### src/rtl/ldmac_round_ctrl.sv
// Round sequencer for the LDMAC bit-sliced SubCells datapath: four 16-bit lanes, rc addition, lane rotation.
// Optional feature: define LDMAC_ABORT_EN to honour the abort input; otherwise abort is ignored.
module ldmac_round_ctrl #(
  parameter int ROUNDS       = 28,
  parameter int SWITCH_ROUND = 28
) (
  input  logic        clk,
  input  logic        rst_n,
  input  logic        start,
  input  logic        abort,
  input  logic [63:0] din,
  output logic [15:0] sc_a0,
  output logic [15:0] sc_a1,
  output logic [15:0] sc_a2,
  output logic [15:0] sc_a3,
  output logic        sc_sbox_type,
  input  logic [15:0] sc_b0,
  input  logic [15:0] sc_b1,
  input  logic [15:0] sc_b2,
  input  logic [15:0] sc_b3,
  output logic        busy,
  output logic        done,
  output logic [63:0] dout,
  output logic [5:0]  round_idx
);

  localparam logic [5:0] LAST_IDX = 6'(ROUNDS - 1);
  localparam logic [6:0] SW_IDX   = 7'(SWITCH_ROUND);

  typedef enum logic [1:0] {
    ST_IDLE = 2'd0,
    ST_RUN  = 2'd1,
    ST_DONE = 2'd2
  } state_t;

  state_t      state_q;
  logic [15:0] lane0_q, lane1_q, lane2_q, lane3_q;
  logic [15:0] lane0_d, lane1_d, lane2_d, lane3_d;
  logic [5:0]  rc_q, rc_d;
  logic [5:0]  ridx_q, ridx_d;
  logic        busy_q;
  logic        done_q;
  logic        abort_w;

`ifdef LDMAC_ABORT_EN
  assign abort_w = abort;
`else
  wire unused_abort = abort;
  assign abort_w = 1'b0;
`endif

  function automatic logic [15:0] rotl16(input logic [15:0] x, input int unsigned n);
    return (x << n) | (x >> (16 - n));
  endfunction

  // 6-bit round-constant LFSR step: shift left, feedback rc[5]^rc[4]^1.
  function automatic logic [5:0] rc_next(input logic [5:0] rc);
    return {rc[4:0], rc[5] ^ rc[4] ^ 1'b1};
  endfunction

  always_comb begin
    lane0_d = sc_b0 ^ {10'b0, rc_q};
    lane1_d = rotl16(sc_b1, 1);
    lane2_d = rotl16(sc_b2, 2);
    lane3_d = rotl16(sc_b3, 3);
    rc_d    = rc_next(rc_q);
    ridx_d  = ridx_q + 6'd1;
  end

  always_ff @(posedge clk or negedge rst_n) begin
    if (!rst_n) begin
      state_q <= ST_IDLE;
      lane0_q <= '0;
      lane1_q <= '0;
      lane2_q <= '0;
      lane3_q <= '0;
      rc_q    <= '0;
      ridx_q  <= '0;
      busy_q  <= 1'b0;
      done_q  <= 1'b0;
    end else begin
      case (state_q)
        ST_IDLE: begin
          done_q <= 1'b0;
          if (start && !abort_w) begin
            lane3_q <= din[63:48];
            lane2_q <= din[47:32];
            lane1_q <= din[31:16];
            lane0_q <= din[15:0];
            rc_q    <= 6'h01;
            ridx_q  <= '0;
            busy_q  <= 1'b1;
            state_q <= ST_RUN;
          end
        end
        ST_RUN: begin
          if (abort_w) begin
            // Partial lanes stay as they are; dout is meaningless until the next run.
            busy_q  <= 1'b0;
            state_q <= ST_IDLE;
          end else begin
            lane0_q <= lane0_d;
            lane1_q <= lane1_d;
            lane2_q <= lane2_d;
            lane3_q <= lane3_d;
            rc_q    <= rc_d;
            ridx_q  <= ridx_d;
            if (ridx_q == LAST_IDX) begin
              busy_q  <= 1'b0;
              done_q  <= 1'b1;
              state_q <= ST_DONE;
            end
          end
        end
        ST_DONE: begin
          done_q  <= 1'b0;
          state_q <= ST_IDLE;
        end
        default: begin
          busy_q  <= 1'b0;
          done_q  <= 1'b0;
          state_q <= ST_IDLE;
        end
      endcase
    end
  end

  assign sc_a0        = lane0_q;
  assign sc_a1        = lane1_q;
  assign sc_a2        = lane2_q;
  assign sc_a3        = lane3_q;
  assign sc_sbox_type = busy_q & ({1'b0, ridx_q} < SW_IDX);
  assign busy         = busy_q;
  assign done         = done_q;
  assign dout         = {lane3_q, lane2_q, lane1_q, lane0_q};
  assign round_idx    = ridx_q;

endmodule

### config.mk
export PLATFORM = asap7
export DESIGN_NAME = ldmac_round_ctrl
export DESIGN_NICKNAME = d
export VERILOG_FILES = /design/src/rtl/ldmac_round_ctrl.sv
export SDC_FILE = /design/constraint.sdc
export NUM_CORES = 1
export LEC_CHECK = 0
export ABC_AREA = 1
export CAP_MARGIN = 10
export CORE_ASPECT_RATIO = 1.5
export CORE_MARGIN = 1
export CORE_UTILIZATION = 30
export CORNER = WC
export CTS_BUF_LIST = BUFx4_ASAP7_75t_R BUFx8_ASAP7_75t_R
export DETAILED_ROUTE_END_ITERATION = 10
export DONT_BUFFER_PORTS = 1
export GPL_ROUTABILITY_DRIVEN = 0
export SLEW_MARGIN = 25
export SYNTH_ARGS = -nofsm -noshare
export SYNTH_HDL_FRONTEND = slang
export SYNTH_SLANG_ARGS = --single-unit
### constraint.sdc
# times in ps, capacitances in fF
create_clock -name clk -period 870 [get_ports clk]
set_input_delay 87 -clock clk [delete_from_list [all_inputs] [get_ports clk]]
set_output_delay 87 -clock clk [all_outputs]
set_load 5 [all_outputs]
Word level (Yosys, flattened, before mapping)
Index checks and enable logic that the tools add are counted.

word-level totals
  bits in registers = 80
  input bits = 132
  output and inout bits = 137
  logic and storage cells = 49

cells by class
  add/subtract/negate cells = 1
  magnitude comparators = 1
  equality and inequality tests = 5
  multiplexer cells = 20
  bitwise gates (word level) = 8
  reduce and logical (&&, ||, !) cells = 5

operators by type and width
  operator                                                                       number
  16-bit case mux with 2 select lines                                            4
  16-bit two-way mux                                                             4
  6-bit case mux with 2 select lines                                             2
  16-bit by 1-bit bitwise OR with 16-bit output                                  1
  16-bit by 2-bit bitwise OR with 16-bit output                                  1
  16-bit by 3-bit bitwise OR with 16-bit output                                  1
  16-bit by 6-bit XOR with 16-bit output                                         1
  6-bit two-way mux                                                              2
  6-bit by 1-bit adder with 6-bit output (second input constant)                 1
  6-bit by 5-bit equality test with 1-bit output (second input constant)         1
  6-bit by 5-bit less-than comparator with 1-bit output (second input constant)  1
  1-bit two-way mux                                                              4
  2-bit two-way mux                                                              2
  2-bit inequality test (second input constant)                                  2
  2-bit case mux with 2 select lines                                             1
  2-bit AND reduction                                                            2
  1-bit case mux with 3 select lines                                             1
  3-bit AND reduction                                                            1
  2-bit by 1-bit equality test with 1-bit output (second input constant)         1
  2-bit equality test (second input constant)                                    1
  2-bit zero test                                                                1
  1-bit inverter                                                                 2
  2-bit nonzero test                                                             1
  1-bit AND                                                                      1
  1-bit XOR                                                                      1

Depth between registers and ports, before layout
Gate-level depths: netlist of the first run.

  depth in word-level cells = 3
  gate-level depth with buffers = 6

Least setup slack after synthesis of the first run
OpenSTA, ideal clock, no wires.

  kind = register to output
  from = register ridx_q[3], in the netlist round_idx[3]
  to = output sc_sbox_type
  data arrival time = 275.1 ps
  setup slack = 507.9 ps
  cell stages (with the launch flop) = 5
  path buffers = 1
  cell sequence = DFFASRHQNx1 -> NOR2x1 -> INVx1 -> OA211x2 -> BUFx2

on the way
  cells in the longest elaborated chain, start to end = 2

ends and longest elaborated chain
  item                                                   RTL line  RTL
  start: declaration                                     40        logic [5:0] ridx_q, ridx_d;
  start signal: assignment                               107       ridx_q <= ridx_d;
  6-bit by 5-bit less-than comparator with 1-bit output  132       assign sc_sbox_type = busy_q & ({1'b0, ridx_q} < SW_IDX);
  1-bit AND                                              132
  end: declaration                                       16        output logic sc_sbox_type,

No other way between the ends.

Final worst setup path of the first run
  from = register state_q[1]
  to = register lane1_q[13], in the netlist sc_a1[13]

on the way
  cells in the longest elaborated chain, start to end = 3

ends and longest elaborated chain
  item                                                                                      RTL line  RTL
  start: declaration                                                                        36        state_t state_q;
  start signal: assignment                                                                  72        state_q <= ST_IDLE;
  start signal: assignment                                                                  93        state_q <= ST_RUN;
  start signal: assignment                                                                  100       state_q <= ST_IDLE;
  2-bit by 1-bit equality test with 1-bit output / 2-bit zero test (equally long branches)  82        case (state_q)
  2-bit nonzero test (no line) / 2-bit inequality test (equally long branches)              -
  2-bit AND reduction (no line)                                                             -
  end signal: assignment                                                                    88        lane1_q <= din[31:16];
  end signal: assignment                                                                    103       lane1_q <= lane1_d;
  end: declaration                                                                          37        logic [15:0] lane0_q, lane1_q, lane2_q, lane3_q;

Parallel ways exist; a longest one is shown, timed or not.
A chain may end at the register's enable or synchronous reset.

==> impl_metrics.yaml, run 1 <==
clock_tree:
  worst_skew_pair.late_latency_ps: 95
  cts_buffer_depth: 2
  numCtsBuffers: 9
  clk_pin_slew_ps: 38
  clk_root_buffer_cell: "BUFx4"
  cts_tree: "done"
  numClockSinks: 80
  post-cts-setup-buffer-count: 0
  h-tree-depth: 3
  hold_buffers: 123
floorplanning:
  fp-row-count: 70
  die-height_um: 21.1
  ios: 269
  core_area_um2: 239
  dieArea_um2: 310
  start_util_pct: 30.4
  die_w_um: 14.7
worst_setup_path:
  cp-start-kind: "register"
  cp_data_required_time_ps: 938
  critPathKind: "register to register"
  r2r_start: "state_q[1]$_DFFE_PN0P_"
  end_kind: "register"
  cp.arrival_ps: 604
  r2r_cells: 7
  r2r_setup_slack_ps: 334
  r2r_end: "sc_a1[13]$_DFFE_PN0P_"
  crit_fanout: 46
power:
  p_per_area_mw_per_mm2: 4600
  power.clock.fraction_pct: 13.1
  p_total_uw: 396
  combPwrFrac_pct: 54.7
  p_leak_nw: 782
  p_switching_uw: 198
  peakVddDrop_mv: 0.894
  pwr-share-seq_pct: 32.2
  p_sw_share_pct: 50.0
  p_int_uw: 197
logic_synthesis:
  async_flop_share_pct: 100
  synth_area_leaders: "DFFASRHQNx1, AOI21x1, NOR2x1, BUFx2, NAND2x1"
  synth_flop_cell: "DFFASRHQNx1"
  synthMostInstantiatedCell: "AOI21x1"
  yosys-top-cells-count: "AOI21x1, BUFx2, INVx1"
  syn_avg_cell_area_um2: 0.130
  synth_area_um2: 72.7
  syn-instance-count: 557
  netlist.area_leader.share_pct: 41.7
  ys_seq_area_share_pct: 41.7
  ys.warnings.count: 1
  yosysUniqueCellTypes: 20
  synth_top_area_cell: "DFFASRHQNx1"
  ys_seq_elements: 80
outcome:
  outcome: "finished clean"
final_layout:
  stdcell_count: 834
  ff_latch_area_um2: 30.3
  fillCellCount: 1146
  multi_input_area_um2: 31.5
  fin_nets: 822
  syn2layout_area_growth_pct: 18.5
  drive_above_1_share_pct: 23.5
  diodes: 0
sta:
  fmax_ghz: 1.87
  finalSetupViolCount: 0
  skew_ps: 7.03
  setup_tns_ps: 0
  rsz0062_at_grt: "no"
  timing.final.crit_period_ps: 536
  hold_violations: 0
  relSlewSlack_pct: 25.7
  tightest_slew_ps: 238
  post-route-period-util_pct: 61.6
  drv_slew: 0
  fin_ws_ps: 334
global_route:
  grt_pass1_wl_um: 2570
  first_global_vias: 5225
  grt_usage_pct: 6.70
  grt_max_degree: 81
  grt.overflow.total: 0
drt:
  via_count: 5037
  first_iter_violations: 53
  wl_m2_um: 498
  wl_per_cell_um: 2.03
  drt-total-wl_um: 1690
  drc_errors: 0
  detail-route-antenna-nets: 0
  viasPerCell: 6.04
  drt_pre_antenna_iters: 4
  wl_m4_um: 192
  dr_wl_m3_um: 849
run:
  drv_cap: 0
placement:
  dpl_worst_slack_ps: 292
  port-buffer-count: 0
  dp_hpwl_um: 1190
  placed_cells: 689
worst_hold_path:
  hold_path_end: "sc_a0[6]$_DFFE_PN0P_"
  hp-start: "din[6]"
  holdPathStages: 3
  hp-class: "input port to register"
==> through the flow <==
step	util [%]	instance area [um2]	hold WS, ps
floorplan	-	76.1	58.8
global placement	30.9	73.8	61.4
detailed placement	30.9	73.8	61.1
CTS	35.3	84.4	5.27
global route	36.1	86.1	9.51
finish	36.1	86.1	19.2
==> area by class of cell <==
| cell class | count | share of cell area [%] |
|---|---|---|
| Clock buffer | 12 | 1.59 |
| Clock inverter | 3 | 0.237 |
| Inverter | 83 | 4.30 |
| Multi-Input combinational cell | 299 | 36.6 |
| Sequential cell | 80 | 35.2 |
| Tap cell | 140 | 4.74 |
| Tie cell | 80 | 4.06 |
| Timing Repair Buffer | 137 | 13.3 |
==> kinds of logic after synthesis <==
group / Yosys count / share of synthesized area (%)
buffers and inverters: 177 / 14.8
and+or+nand+nor: 142 / 17.2
other: 1 / 0.0602
xor gates and xnor gates: 8 / 1.77
DFF: 80 / 41.7
AOI/OAI and AO/OA: 149 / 24.4
==> critical path, stage by stage (launching register included) <==
cell,delay [ps]
DFFASRHQNx1,109
INVx2,30
AOI21x1,31
INVx5,88
BUFx2,134
AOI21x1,43
AOI21x1,24
BUFx2,31
==> power by group through the flow <==
stage                     Sequential [mW]  Clock, mW  Combinational, mW
final                               0.128     0.0519              0.216
after floorplan                     0.128          0              0.196
after detailed placement            0.130          0              0.190
after CTS                           0.128     0.0536              0.214
after global placement              0.129          0              0.189
after global routing                0.129     0.0558              0.226
==> layout by cell type (no fill, tap or decap), types with 3 or more instances in the layout <==
master,synthesis,final
INVx1,81,81
AO22x1,3,3
BUFx5,0,3
OAI21x1,11,11
BUFx8,0,3
NAND2x1,66,66
DFFASRHQNx1,80,80
AOI22x1,3,3
NOR2x1,73,73
XNOR2x2,6,6
BUFx4,0,10
TIEHIx1,1,80
BUFx16f,0,4
AOI21x1,121,121
OAI22x1,9,9
BUFx2,85,127
==> per-layer routing <==
layer / part of all wire [%] / global-route usage [%] / vias to the layer above
M7: 0 / 0 / -
M6: 0 / 0 / 0
M5: 8.9 / 3.74 / 0
M4: 11 / 3.35 / 221
M3: 50 / 14.2 / 332
M2: 29 / 11.6 / 2635
M1: - / - / 1849
==> how the worst max path moves through the flow <==
stage / depth (start not counted) / endpoint / from / slack (ps)
floorplan: 4 / sc_sbox_type / round_idx[3]$_DFFE_PN0P_ / 508
global route: 7 / sc_a0[7]$_DFFE_PN0P_ / state_q[1]$_DFFE_PN0P_ / 314
detailed placement: 6 / sc_a1[12]$_DFFE_PN0P_ / state_q[1]$_DFFE_PN0P_ / 292
CTS: 7 / sc_a1[12]$_DFFE_PN0P_ / state_q[1]$_DFFE_PN0P_ / 259
global placement: 6 / sc_a1[14]$_DFFE_PN0P_ / state_q[1]$_DFFE_PN0P_ / 303
finish: 7 / sc_a1[13]$_DFFE_PN0P_ / state_q[1]$_DFFE_PN0P_ / 334
==> registers in the layout, summed over array words and instances, names as in the netlist <==
signal,cells
sc_a3,16
round_idx,6
sc_a2,16
rc_q,6
done,1
sc_a1,16
busy,1
sc_a0,16
state_q,2
(Power assumes the default switching activity.)
==> inputs of run 2 (changes only) <==
ABC_AREA = 0   (was 1)
clock period = 510 ps   (was 870 ps; I/O delays follow)
==> impl_metrics.yaml, run 2 <==
worst_setup_path:
  crit_fanout: 45
  r2r_cells: 5
  cp_data_required_time_ps: 575
  cp-start-kind: "register"
  end_kind: "register"
  cp.arrival_ps: 540
  critPathKind: "register to register"
logic_synthesis:
  yosys-top-cells-count: "BUFx2, DFFASRHQNx1, INVx1"
  synth_area_um2: 68.1
  ys_seq_area_share_pct: 44.5
  synth_top_area_cell: "DFFASRHQNx1"
  syn-instance-count: 499
  ys_seq_elements: 80
  yosysUniqueCellTypes: 26
  netlist.area_leader.share_pct: 44.5
  async_flop_share_pct: 100
  ys.warnings.count: 1
  syn_avg_cell_area_um2: 0.137
  synthMostInstantiatedCell: "BUFx2"
  synth_flop_cell: "DFFASRHQNx1"
  synth_area_leaders: "DFFASRHQNx1, AO221x1, BUFx2, OA21x2, AND3x1"
drt:
  wl_per_cell_um: 2.36
  detail-route-antenna-nets: 0
  via_count: 5519
  viasPerCell: 7.06
  drt-total-wl_um: 1850
  drt_pre_antenna_iters: 5
  drc_errors: 0
  first_iter_violations: 311
final_layout:
  fin_nets: 773
  mostFrequentLayoutCell: "BUFx2"
  layout_common_cells: "BUFx2, DFFASRHQNx1, TIEHIx1"
  diodes: 0
  design_area_um2: 81.4
  syn2layout_area_growth_pct: 19.5
  final_core_util_pct: 36.2
  stdcell_count: 782
  drive_above_1_share_pct: 40.6
floorplanning:
  core_area_um2: 225
  start_util_pct: 30.3
  fp-row-count: 68
  die-height_um: 20.5
  die_w_um: 14.3
  ios: 269
  dieArea_um2: 293
sta:
  finalSetupViolCount: 0
  fin_ws_ps: 34.9
  relSlewSlack_pct: 32.2
  fmax_ghz: 2.10
  drv_slew: 0
  tightest_slew_ps: 217
  rsz0062_at_grt: "no"
  timing.final.crit_period_ps: 475
  skew_ps: 7.36
  post-route-period-util_pct: 93.2
  setup_tns_ps: 0
  hold_violations: 0
power:
  p_leak_nw: 741
  peakVddDrop_mv: 1.76
  p_per_area_mw_per_mm2: 10100
clock_tree:
  hold_buffers: 129
  clk_pin_slew_ps: 37
  h-tree-depth: 3
  numCtsBuffers: 9
  clk_root_buffer_cell: "BUFx4"
  cts_tree: "done"
  worst_skew_pair.late_latency_ps: 94
  numClockSinks: 80
  post-cts-setup-buffer-count: 0
  cts_buffer_depth: 2
global_route:
  first_global_vias: 5265
  grt_pass1_wl_um: 2730
  grt_usage_pct: 7.54
  grt_max_degree: 61
  grt.overflow.total: 0
run:
  drv_cap: 0
placement:
  placed_cells: 622
  postPlaceCellArea_um2: 68.9
  dp_hpwl_um: 1240
  port-buffer-count: 0
  dpl_worst_slack_ps: 69.4
outcome:
  outcome: "finished clean"
worst_hold_path:
  hp-class: "input port to async pin"
==> run 2: report_power, final <==
part,internal (mW),switching (mW)
clock network,0.0376,0.0486
registers,0.224,0.0326
logic,0.164,0.317
==> run 2: cells by family after synthesis <==
family,share of synthesized area (%)
compound gates,26.5
xor+xnor,2.12
buf+inv,16.3
flops,44.5
other cells,0.0642
simple gates,10.6
==> run 2: final timing paths <==
check                                       start                  endpoint  slack (ps)
setup / recovery           state_q[0]$_DFFE_PN0P_      sc_a2[6]$_DFFE_PN0P_          35
hold / removal                              rst_n  round_idx[5]$_DFFE_PN0P_           9
setup reg to reg           state_q[0]$_DFFE_PN0P_      sc_a2[6]$_DFFE_PN0P_          35
hold reg to reg                  done$_DFFE_PN0P_          done$_DFFE_PN0P_          86
max in group asynchronous                   rst_n      sc_a2[7]$_DFFE_PN0P_         297
min in group clk                           din[0]      sc_a0[0]$_DFFE_PN0P_          11
==> run 2: layout make-up <==
type,count,area (um2)
clock inverter,3,0.219
fill,1067,144
inverter,75,3.32
multi-input combinational,237,26.7
sequential,80,30.3
timing repair buffer,158,12.1
clock buffer,13,1.33
tap,136,3.97
tie,80,3.50
==> run 2: stage by stage <==
step           hold WS [ps]  total power, mW
6_report               9.26            0.824
5_1_grt               0.967            0.853
4_1_cts               -35.3            0.816
3_5_place_dp           25.5            0.675
3_3_place_gp           25.2            0.671
2_1_floorplan          22.8            0.686
==> run 2: layer usage <==
metal	GRT usage [%]	share of wire, %	vias up	wire (um)
M7	0	0	-	0
M6	0	0	0	0
M5	4.48	9.3	0	172
M4	3.71	14	232	260
M3	15.6	49	595	906
M2	13.3	28	2821	508
M1	-	-	1871	-
==> run 2: worst max-delay path, stage by stage (launching register included) <==
cell,delay [ps]
DFFASRHQNx1,122
INVx2,68
BUFx3,91
AO221x1,74
OA21x2,34
BUFx2,28
==> inputs of run 3 (changes only) <==
CORE_UTILIZATION = 61   (was 30)
PLACE_DENSITY = 0.79   (was unset)
==> impl_metrics.yaml, run 3 (synthesis gave the netlist of run 2 again) <==
drt:
  drt_pre_antenna_iters: 5
  top_layer: "M5"
  drc_errors: 0
  wl_m2_um: 414
  wl_m4_um: 316
  viasPerCell: 7.47
  dr_wl_m3_um: 783
  via_count: 5459
  wl_per_cell_um: 2.28
  detail-route-antenna-nets: 0
  drt-total-wl_um: 1670
  first_iter_violations: 247
clock_tree:
  hold_buffers: 121
  clk_root_buffer_cell: "BUFx4"
  h-tree-depth: 3
  clk_pin_slew_ps: 36
  cts_tree: "done"
  numCtsBuffers: 9
  numClockSinks: 80
  post-cts-setup-buffer-count: 0
  cts_buffer_depth: 2
  worst_skew_pair.late_latency_ps: 92
sta:
  tightest_slew_ps: 220
  timing.final.crit_period_ps: 464
  skew_ps: 6.95
  hold_violations: 0
  finalSetupViolCount: 0
  post-route-period-util_pct: 90.9
  setup_tns_ps: 0
  whs_ps: 12.2
  relSlewSlack_pct: 31.2
  fin_ws_ps: 46.2
  rsz0062_at_grt: "no"
  drv_slew: 0
  fmax_ghz: 2.16
power:
  p_leak_nw: 722
  peakVddDrop_mv: 2.88
  p_sw_share_pct: 48.7
  power.clock.fraction_pct: 10.0
  combPwrFrac_pct: 58.6
  p_per_area_mw_per_mm2: 10300
  p_int_uw: 418
  p_total_uw: 815
  p_switching_uw: 397
  pwr-share-seq_pct: 31.5
final_layout:
  mostFrequentLayoutCell: "BUFx2"
  syn2layout_area_growth_pct: 16.3
  diodes: 0
  drive_above_1_share_pct: 39.7
  layout_common_cells: "BUFx2, DFFASRHQNx1, TIEHIx1"
  final_core_util_pct: 72.7
  fin_nets: 765
  fillCellCount: 491
floorplanning:
  start_util_pct: 62.5
  core_area_um2: 109
  fp-row-count: 47
  die-height_um: 14.9
  die_w_um: 10.6
  dieArea_um2: 159
  ios: 269
worst_setup_path:
  cp-start-kind: "register"
  r2r_end: "sc_a1[6]$_DFFE_PN0P_"
  cp.arrival_ps: 526
  end_kind: "register"
  r2r_start: "state_q[1]$_DFFE_PN0P_"
  r2r_cells: 5
  critPathKind: "register to register"
  cp_data_required_time_ps: 572
  crit_fanout: 62
  r2r_setup_slack_ps: 46
outcome:
  outcome: "finished clean"
placement:
  dpl_worst_slack_ps: 81.4
  dp_hpwl_um: 1060
  port-buffer-count: 0
run:
  drv_cap: 0
global_route:
  grt.overflow.total: 0
  grt_usage_pct: 12.2
  first_global_vias: 4997
  grt_max_degree: 81
  grt_pass1_wl_um: 2470
worst_hold_path:
  holdPathStages: 3
  hp-start: "sc_b3[7]"
  hp-class: "input port to register"
  hold_path_end: "sc_a3[10]$_DFFE_PN0P_"
-- run 3: cell types whose count changed in the layout (fill, tap and decap cells not counted), sizes merged --
cell and change:
BUF -11, INV +2
-- run 3: worst max-delay path, cell delays in order (launching register included) --
cell	delay [ps]
DFFASRHQNx1	128
BUFx3	117
AND3x1	72
AO221x1	32
OA21x2	35
BUFx2	28
-- run 3: cell type report --
class                      count  area, um2  area share, %
sequential                    80       30.3           38.3
multi-input combinational    237       26.7           33.7
timing repair buffer         150       11.2           14.2
tie                           80       3.50           4.42
inverter                      75       3.32           4.20
tap                           94       2.74           3.46
clock buffer                  10       1.02           1.29
clock inverter                 5      0.408          0.515
-- run 3: stage by stage --
step | area [um2] | std cells
finish | 79.2 | 731
global route | 79.2 | 731
CTS | 78.0 | 714
detailed placement | 67.7 | 578
global placement | 67.7 | 578
floorplan | 71.6 | 578
-- run 3: power groups by stage --
stage                     sequential (mW)  combinational, mW  clock, mW
after floorplan                     0.255              0.431          0
after global placement              0.258              0.405          0
after detailed placement            0.260              0.409          0
after CTS                           0.256              0.459     0.0821
after global routing                0.259              0.493     0.0864
final                               0.257              0.477     0.0813
-- run 3: metal layers --
metal	GRT usage, %	vias to the layer above
M6	0	0
M1	-	1854
M5	6.65	0
M3	23.8	693
M2	23.6	2694
M4	6.05	218
M7	0	-
-- run 3: worst max-delay path by stage --
stage / cells after the start / startpoint / slack, ps / end
after global placement: 5 / state_q[1]$_DFFE_PN0P_ / 87 / round_idx[4]$_DFFE_PN0P_
after CTS: 5 / state_q[1]$_DFFE_PN0P_ / 65 / sc_a1[7]$_DFFE_PN0P_
after floorplan: 5 / round_idx[0]$_DFFE_PN0P_ / 139 / round_idx[4]$_DFFE_PN0P_
after global routing: 5 / state_q[1]$_DFFE_PN0P_ / 38 / sc_a1[11]$_DFFE_PN0P_
after detailed placement: 5 / state_q[1]$_DFFE_PN0P_ / 81 / round_idx[4]$_DFFE_PN0P_
final: 5 / state_q[1]$_DFFE_PN0P_ / 46 / sc_a1[6]$_DFFE_PN0P_
